--- config.mk ---
export PLATFORM = asap7
export DESIGN_NAME = ycbcr_skin_bbox_flat
export DESIGN_NICKNAME = d
export VERILOG_FILES = /design/src/rtl/ycbcr_skin_bbox_if.sv /design/src/rtl/ycbcr_skin_bbox.sv /design/src/flat_wrapper.sv
export SDC_FILE = /design/constraint.sdc
export NUM_CORES = 1
export LEC_CHECK = 0
export BUFFER_PORTS_ARGS = -buffer_cell BUFx2_ASAP7_75t_R
export CAP_MARGIN = 25
export CORE_MARGIN = 2
export CORE_UTILIZATION = 35
export CORNER = BC
export DETAILED_ROUTE_END_ITERATION = 6
export GPL_ROUTABILITY_DRIVEN = 0
export GPL_TIMING_DRIVEN = 0
export HOLD_SLACK_MARGIN = 3.0
export PLACE_DENSITY = 0.59
export SLEW_MARGIN = 20
export SYNTH_ARGS = -nofsm -noshare
export SYNTH_HDL_FRONTEND = slang
export SYNTH_SLANG_ARGS = --single-unit
--- constraint.sdc ---
# times in ps, capacitances in fF
create_clock -name iClk -period 300 [get_ports iClk]
set_input_delay 45 -clock iClk [delete_from_list [all_inputs] [get_ports iClk]]
set_output_delay 45 -clock iClk [all_outputs]
set_load 5 [all_outputs]
--- src/rtl/ycbcr_skin_bbox_if.sv ---
// ----------------------------------------------------------------------------
// ycbcr_skin_bbox_if
//  Bundles the video stream entering the skin classifier (Y/Cb/Cr plus timing)
//  and everything it produces (binary mask video, per-frame count and bounding
//  box, publish strobe).
//  master : the video source / result consumer (drives iY..iVSync)
//  slave  : the classifier (drives oR..oValid)
// ----------------------------------------------------------------------------
interface ycbcr_skin_bbox_if #(
    parameter int XW   = 11,
    parameter int YW   = 11,
    parameter int CNTW = 22
) ();
    logic [7:0]      iY;
    logic [7:0]      iCb;
    logic [7:0]      iCr;
    logic            iDE;
    logic            iHSync;
    logic            iVSync;

    logic [7:0]      oR;
    logic [7:0]      oG;
    logic [7:0]      oB;
    logic            oDE;
    logic            oHSync;
    logic            oVSync;
    logic [CNTW-1:0] oCount;
    logic [XW-1:0]   oXMin;
    logic [XW-1:0]   oXMax;
    logic [YW-1:0]   oYMin;
    logic [YW-1:0]   oYMax;
    logic            oValid;

    modport master (
        output iY, iCb, iCr, iDE, iHSync, iVSync,
        input  oR, oG, oB, oDE, oHSync, oVSync,
        input  oCount, oXMin, oXMax, oYMin, oYMax, oValid
    );

    modport slave (
        input  iY, iCb, iCr, iDE, iHSync, iVSync,
        output oR, oG, oB, oDE, oHSync, oVSync,
        output oCount, oXMin, oXMax, oYMin, oYMax, oValid
    );
endinterface

--- src/rtl/ycbcr_skin_bbox.sv ---
// ----------------------------------------------------------------------------
// ycbcr_skin_bbox
//  Classifies each active Y/Cb/Cr pixel against an inclusive skin window and
//  outputs a 0/255 mask video with timing delayed by the same two enabled
//  cycles. Per frame it counts mask pixels and tracks their bounding box,
//  publishing both (with a one-clock oValid) on every VSync rising edge.
// Ports
//  iClk  : clock
//  iRst  : synchronous reset, active low
//  iCe   : clock enable, 0 freezes everything except the oValid pulse
//  bus   : slave side of ycbcr_skin_bbox_if (video in, mask video + stats out)
// ----------------------------------------------------------------------------
module ycbcr_skin_bbox #(
    parameter int Y_MIN  = 16,
    parameter int CB_MIN = 77,
    parameter int CB_MAX = 127,
    parameter int CR_MIN = 133,
    parameter int CR_MAX = 173,
    parameter int XW     = 11,
    parameter int YW     = 11,
    parameter int CNTW   = 22
) (
    input  logic               iClk,
    input  logic               iRst,
    input  logic               iCe,
    ycbcr_skin_bbox_if.slave   bus
);
    localparam logic [7:0] LP_Y_MIN  = Y_MIN[7:0];
    localparam logic [7:0] LP_CB_MIN = CB_MIN[7:0];
    localparam logic [7:0] LP_CB_MAX = CB_MAX[7:0];
    localparam logic [7:0] LP_CR_MIN = CR_MIN[7:0];
    localparam logic [7:0] LP_CR_MAX = CR_MAX[7:0];

    typedef enum logic {WAIT_VS = 1'b0, ACTIVE = 1'b1} state_t;

    state_t          r_state;
    // stage 1
    logic            r_s1_m, r_s1_de, r_s1_hs, r_s1_vs;
    logic            r_vs_prev, r_de_prev;
    // stage 2 / outputs
    logic            r_mask, r_de_o, r_hs_o, r_vs_o, r_valid;
    logic [CNTW-1:0] r_count_o;
    logic [XW-1:0]   r_xmin_o, r_xmax_o;
    logic [YW-1:0]   r_ymin_o, r_ymax_o;
    // coordinates and accumulators
    logic [XW-1:0]   r_x;
    logic [YW-1:0]   r_y;
    logic [CNTW-1:0] r_cnt;
    logic [XW-1:0]   r_xmin, r_xmax;
    logic [YW-1:0]   r_ymin, r_ymax;

    logic            w_m_in, w_vs_edge, w_de_fall, w_take;
    logic [YW-1:0]   w_y_cur;
    logic [CNTW-1:0] w_cnt_base, w_cnt_next;
    logic [XW-1:0]   w_xmin_base, w_xmax_base, w_xmin_next, w_xmax_next;
    logic [YW-1:0]   w_ymin_base, w_ymax_base, w_ymin_next, w_ymax_next;

    assign w_m_in = bus.iDE
                  & (bus.iY  >= LP_Y_MIN)
                  & (bus.iCb >= LP_CB_MIN) & (bus.iCb <= LP_CB_MAX)
                  & (bus.iCr >= LP_CR_MIN) & (bus.iCr <= LP_CR_MAX);

    always_comb begin
        w_vs_edge   = r_s1_vs & ~r_vs_prev;
        w_de_fall   = ~r_s1_de & r_de_prev;
        // A pixel coinciding with the VSync edge is row 0 of the new frame.
        w_y_cur     = w_vs_edge ? '0 : r_y;
        // In WAIT_VS only the edge cycle itself may contribute (new frame).
        w_take      = r_s1_m & ((r_state == ACTIVE) | w_vs_edge);
        w_cnt_base  = w_vs_edge ? '0 : r_cnt;
        w_xmin_base = w_vs_edge ? '1 : r_xmin;
        w_xmax_base = w_vs_edge ? '0 : r_xmax;
        w_ymin_base = w_vs_edge ? '1 : r_ymin;
        w_ymax_base = w_vs_edge ? '0 : r_ymax;
        w_cnt_next  = w_cnt_base;
        w_xmin_next = w_xmin_base;
        w_xmax_next = w_xmax_base;
        w_ymin_next = w_ymin_base;
        w_ymax_next = w_ymax_base;
        if (w_take) begin
            if (w_cnt_base != '1)       w_cnt_next  = w_cnt_base + CNTW'(1);
            if (r_x < w_xmin_base)      w_xmin_next = r_x;
            if (r_x > w_xmax_base)      w_xmax_next = r_x;
            if (w_y_cur < w_ymin_base)  w_ymin_next = w_y_cur;
            if (w_y_cur > w_ymax_base)  w_ymax_next = w_y_cur;
        end
    end

    always_ff @(posedge iClk) begin
        if (!iRst) begin
            r_state   <= WAIT_VS;
            r_s1_m    <= 1'b0;
            r_s1_de   <= 1'b0;
            r_s1_hs   <= 1'b0;
            r_s1_vs   <= 1'b0;
            r_vs_prev <= 1'b0;
            r_de_prev <= 1'b0;
            r_mask    <= 1'b0;
            r_de_o    <= 1'b0;
            r_hs_o    <= 1'b0;
            r_vs_o    <= 1'b0;
            r_valid   <= 1'b0;
            r_count_o <= '0;
            r_xmin_o  <= '0;
            r_xmax_o  <= '0;
            r_ymin_o  <= '0;
            r_ymax_o  <= '0;
            r_x       <= '0;
            r_y       <= '0;
            r_cnt     <= '0;
            r_xmin    <= '1;
            r_xmax    <= '0;
            r_ymin    <= '1;
            r_ymax    <= '0;
        end else begin
            // The strobe is a single clock wide even while stalled.
            r_valid <= 1'b0;
            if (iCe) begin
                r_s1_m    <= w_m_in;
                r_s1_de   <= bus.iDE;
                r_s1_hs   <= bus.iHSync;
                r_s1_vs   <= bus.iVSync;
                r_vs_prev <= r_s1_vs;
                r_de_prev <= r_s1_de;

                r_mask    <= r_s1_m;
                r_de_o    <= r_s1_de;
                r_hs_o    <= r_s1_hs;
                r_vs_o    <= r_s1_vs;

                // r_x is the column of the current S1 pixel; it idles at 0
                // outside DE so the first pixel of each line sees 0.
                if (r_s1_de) begin
                    if (r_x != '1) r_x <= r_x + XW'(1);
                end else begin
                    r_x <= '0;
                end

                if (w_vs_edge) begin
                    r_y <= '0;
                end else if (w_de_fall && (r_y != '1)) begin
                    r_y <= r_y + YW'(1);
                end

                case (r_state)
                    WAIT_VS: begin
                        if (w_vs_edge) begin
                            r_state <= ACTIVE;
                            r_cnt   <= w_cnt_next;
                            r_xmin  <= w_xmin_next;
                            r_xmax  <= w_xmax_next;
                            r_ymin  <= w_ymin_next;
                            r_ymax  <= w_ymax_next;
                        end
                    end
                    ACTIVE: begin
                        r_cnt  <= w_cnt_next;
                        r_xmin <= w_xmin_next;
                        r_xmax <= w_xmax_next;
                        r_ymin <= w_ymin_next;
                        r_ymax <= w_ymax_next;
                        if (w_vs_edge) begin
                            r_count_o <= r_cnt;
                            r_xmin_o  <= r_xmin;
                            r_xmax_o  <= r_xmax;
                            r_ymin_o  <= r_ymin;
                            r_ymax_o  <= r_ymax;
                            r_valid   <= 1'b1;
                        end
                    end
                    default: r_state <= WAIT_VS;
                endcase
            end
        end
    end

    assign bus.oR     = {8{r_mask}};
    assign bus.oG     = {8{r_mask}};
    assign bus.oB     = {8{r_mask}};
    assign bus.oDE    = r_de_o;
    assign bus.oHSync = r_hs_o;
    assign bus.oVSync = r_vs_o;
    assign bus.oCount = r_count_o;
    assign bus.oXMin  = r_xmin_o;
    assign bus.oXMax  = r_xmax_o;
    assign bus.oYMin  = r_ymin_o;
    assign bus.oYMax  = r_ymax_o;
    assign bus.oValid = r_valid;
endmodule
--- src/flat_wrapper.sv ---
// flat-port wrapper written by rule: the top's interface ports become plain ports
module ycbcr_skin_bbox_flat 
#(
    parameter int Y_MIN  = 16,
    parameter int CB_MIN = 77,
    parameter int CB_MAX = 127,
    parameter int CR_MIN = 133,
    parameter int CR_MAX = 173,
    parameter int XW     = 11,
    parameter int YW     = 11,
    parameter int CNTW   = 22
)
  (iClk, iRst, iCe, bus_iY, bus_iCb, bus_iCr, bus_iDE, bus_iHSync, bus_iVSync, bus_oR, bus_oG, bus_oB, bus_oDE, bus_oHSync, bus_oVSync, bus_oCount, bus_oXMin, bus_oXMax, bus_oYMin, bus_oYMax, bus_oValid);
  ycbcr_skin_bbox_if #(.XW(XW), .YW(YW), .CNTW(CNTW)) bus_i ();
  input  logic iClk;
  input  logic iRst;
  input  logic iCe;
  input wire logic [$bits(bus_i.iY)-1:0] bus_iY;
  input wire logic [$bits(bus_i.iCb)-1:0] bus_iCb;
  input wire logic [$bits(bus_i.iCr)-1:0] bus_iCr;
  input wire logic [$bits(bus_i.iDE)-1:0] bus_iDE;
  input wire logic [$bits(bus_i.iHSync)-1:0] bus_iHSync;
  input wire logic [$bits(bus_i.iVSync)-1:0] bus_iVSync;
  output wire logic [$bits(bus_i.oR)-1:0] bus_oR;
  output wire logic [$bits(bus_i.oG)-1:0] bus_oG;
  output wire logic [$bits(bus_i.oB)-1:0] bus_oB;
  output wire logic [$bits(bus_i.oDE)-1:0] bus_oDE;
  output wire logic [$bits(bus_i.oHSync)-1:0] bus_oHSync;
  output wire logic [$bits(bus_i.oVSync)-1:0] bus_oVSync;
  output wire logic [$bits(bus_i.oCount)-1:0] bus_oCount;
  output wire logic [$bits(bus_i.oXMin)-1:0] bus_oXMin;
  output wire logic [$bits(bus_i.oXMax)-1:0] bus_oXMax;
  output wire logic [$bits(bus_i.oYMin)-1:0] bus_oYMin;
  output wire logic [$bits(bus_i.oYMax)-1:0] bus_oYMax;
  output wire logic [$bits(bus_i.oValid)-1:0] bus_oValid;
  assign bus_i.iY = bus_iY;
  assign bus_i.iCb = bus_iCb;
  assign bus_i.iCr = bus_iCr;
  assign bus_i.iDE = bus_iDE;
  assign bus_i.iHSync = bus_iHSync;
  assign bus_i.iVSync = bus_iVSync;
  assign bus_oR = bus_i.oR;
  assign bus_oG = bus_i.oG;
  assign bus_oB = bus_i.oB;
  assign bus_oDE = bus_i.oDE;
  assign bus_oHSync = bus_i.oHSync;
  assign bus_oVSync = bus_i.oVSync;
  assign bus_oCount = bus_i.oCount;
  assign bus_oXMin = bus_i.oXMin;
  assign bus_oXMax = bus_i.oXMax;
  assign bus_oYMin = bus_i.oYMin;
  assign bus_oYMax = bus_i.oYMax;
  assign bus_oValid = bus_i.oValid;
  ycbcr_skin_bbox #(.Y_MIN(Y_MIN), .CB_MIN(CB_MIN), .CB_MAX(CB_MAX), .CR_MIN(CR_MIN), .CR_MAX(CR_MAX), .XW(XW), .YW(YW), .CNTW(CNTW)) u_core (.iClk(iClk), .iRst(iRst), .iCe(iCe), .bus(bus_i));
endmodule
==> run metrics <==
Yosys cell types=48; Yosys warning count=1; drt pass-1 iters=4; Synth top area share=0.369; CTS tree=built; Layout Utilization=0.410; P per Cell Area=12700 nW/µm²; Die ar.=541 µm²; crit end category=flip-flop; # diodes=0; Initial DRC Count=268; dpl hpwl=2.47 mm; Worst Hold End=u_core.r_s1_hs; Rel. slew slack=0.639; pre-CTS worst setup slack=1.97 ps; max-slew violations=0; Remaining Overflow, GRT=0; Final Critical Period=289 ps; Clk Latency, worst-skew pair=65 ps; FF-to-FF Start=u_core.r_s1_vs; Yosys top cell by area=DFFHQNx1; CP Class=flip-flop to flip-flop; syn_nets=1083; Final WS setup=11.3 ps; max-cap violations=0; ys flop type=DFFHQNx1; Hold Path Stages=3; Die X=23.3 µm; CTS root buffer=BUFx4; unrepaired setup endpoints after global routing=no; worst vdd ir=0.00418 V; share of cells above drive strength 1=0.438; Worst EP required=355 ps; Site Rows=70; maximum fanout along the worst path=10; Mean Syn Cell Area=0.123 µm²; outcome=complete, no violations; hold crit path type=input pin to flip-flop; Max Clock Skew=4.46 ps; CTS Buf Count=17; GRT Total Usage=0.0720; register area share after synthesis=0.369; vias in the first global route=8865; top cells by area, synth=DFFHQNx1 37%, OA211x2 9.3%, NAND2x1 6.8%, INVx1 5.7%, BUFx2 5.3%; Core ar.=362 µm²; hold_sp=bus_iHSync; Via density=7.32; Leakage=102 nW; Vias=9850; Setup violations, final=0; IO buf count=118; # H-tree levels=4; drt drc=0; DRT antenna net count=0; Slew @ Worst Pin=116 ps; Syn Std Cell Area=130 µm²; Post-Route WL=3.25 mm; Post-CTS Repair Setup Buffers=0; WP data arrival=343 ps; Avg WL per Cell=2.42 µm; worst-case reg-to-reg path depth=9; clk buf depth=2; Synth async-reset ratio=0; layout filler cell count=1867; synthesized flop and latch total=164; Area growth, synth to finish=14.4%; CTS Sinks=164; Gate Count Post-Synth=1053; I/O pin total=124; first-pass GRT wire length=4.93 mm; startpoint types=flip-flop; RR Endpoint=u_core.r_cnt[20]; clk slew on worst S/H paths=13 ps; Starting Density=0.358; largest net degree at the start of global routing=26; Die H=23.3 µm; Hold Slack=13.9 ps; FF-to-FF setup slack=11 ps; fmax=3460 MHz; fin crit share=0.962; Post-layout nets=1223; Final Hold Viols=0; setup TNS=0 ps
## worst max path at each step
stage	startpoint	endpoint	cells past startpoint
global route	u_core.r_s1_vs	u_core.r_cnt[20]	9
floorplan	u_core.r_s1_vs	u_core.r_cnt[20]	9
finish	u_core.r_s1_vs	u_core.r_cnt[20]	9
CTS	u_core.r_s1_vs	u_core.r_xmin[10]	9
detailed placement	u_core.r_s1_vs	u_core.r_xmin[3]	9
global placement	u_core.r_s1_vs	u_core.r_xmin[4]	9
## stage by stage
stage | area [µm²] | total power, mW | instances
floorplan | 130 | 1.03 | 1053
global placement | 142 | 1.07 | 1311
detailed placement | 142 | 1.07 | 1311
CTS | 148 | 1.89 | 1345
global route | 148 | 1.92 | 1345
finish | 148 | 1.88 | 1345
## cell type report
type	count	area [µm²]	area share
Inverter	170	7.49	0.0505
Multi-Input combinational cell	615	66.4	0.447
Clock inverter	3	0.262	0.00177
Sequential cell	164	47.8	0.322
Timing Repair Buffer	121	8.82	0.0594
Tap cell	140	4.08	0.0275
Clock buffer	28	5.48	0.0369
Buffer	104	8.05	0.0542
## layer usage
metal  vias up  routed length, µm  GRT usage
M1        3854                  -          -
M2        5377               1350      0.170
M3         539               1540      0.143
M4          80                279     0.0227
M5           0                 79     0.0141
M6           0                  0          0
M7           -                  0          0
## where the power goes
part / switching [mW] / internal (mW)
registers: 0.0130 / 0.845
logic: 0.113 / 0.0774
clock network: 0.330 / 0.506
total: 0.456 / 1.43
## cells by family (layout without fill, tap and decap cells)
family,Yosys count,after routing,synth area share
adder cells (fa/ha/maj),7,7,0.00708
buffers and inverters,274,426,0.120
XOR/XNOR,23,23,0.0284
AND/OR/NAND/NOR,271,271,0.196
AO/OA/AOI/OAI,314,314,0.280
flip-flops,164,164,0.369
## cells in the mapped netlist (4+ instances only)
cell type,count
AND2x2,40
AND3x1,17
AND4x1,23
AO21x1,47
AO22x1,11
AO32x1,15
AOI21x1,14
AOI22x1,27
BUFx2,94
BUFx6f,4
DFFHQNx1,164
INVx1,169
MAJx2,7
NAND2x1,101
NOR2x1,18
OA211x2,103
OA21x2,65
OAI21x1,14
OR2x2,7
OR3x1,24
OR3x4,4
OR4x1,15
XNOR2x2,22
## state kept, by name, summed over array words and instances, names as in the netlist, 11 cells and up
signal and cells:
u_core.bus.oXMax 11, u_core.r_y 11, u_core.bus.oXMin 11, u_core.r_ymax 11, u_core.bus.oYMin 11, u_core.bus.oCount 22
u_core.r_cnt 22, u_core.r_ymin 11, u_core.r_xmin 11, u_core.r_xmax 11, u_core.r_x 11, u_core.bus.oYMax 11
## what timing repair did
action | 4_1_cts | 5_1_grt
endpoints found under the hold margin | 3 | 0
gates resized for setup | 0 | 2
hold buffers | 3 | 0
endpoints found under the setup margin | 0 | 21
## layout by cell type (no fill, tap or decap), drive strengths merged, types with 27 or more instances in the layout
cell,netlist,final
AO21,47,47
AOI22,27,27
OR3,30,30
OA211,103,103
DFFHQN,164,164
INV,170,173
OA21,65,65
NAND2,101,101
BUF,104,253
AND2,41,41
## critical path, stage by stage, from the launching register on
cell,delay (ps)
DFFHQNx2,57
INVx5,13
BUFx6f,19
AO211x2,20
OR5x2,45
OR3x2,34
OR4x2,43
NOR2x2,11
AO21x1,14
OA211x2,19
(Power assumes the default switching activity.)
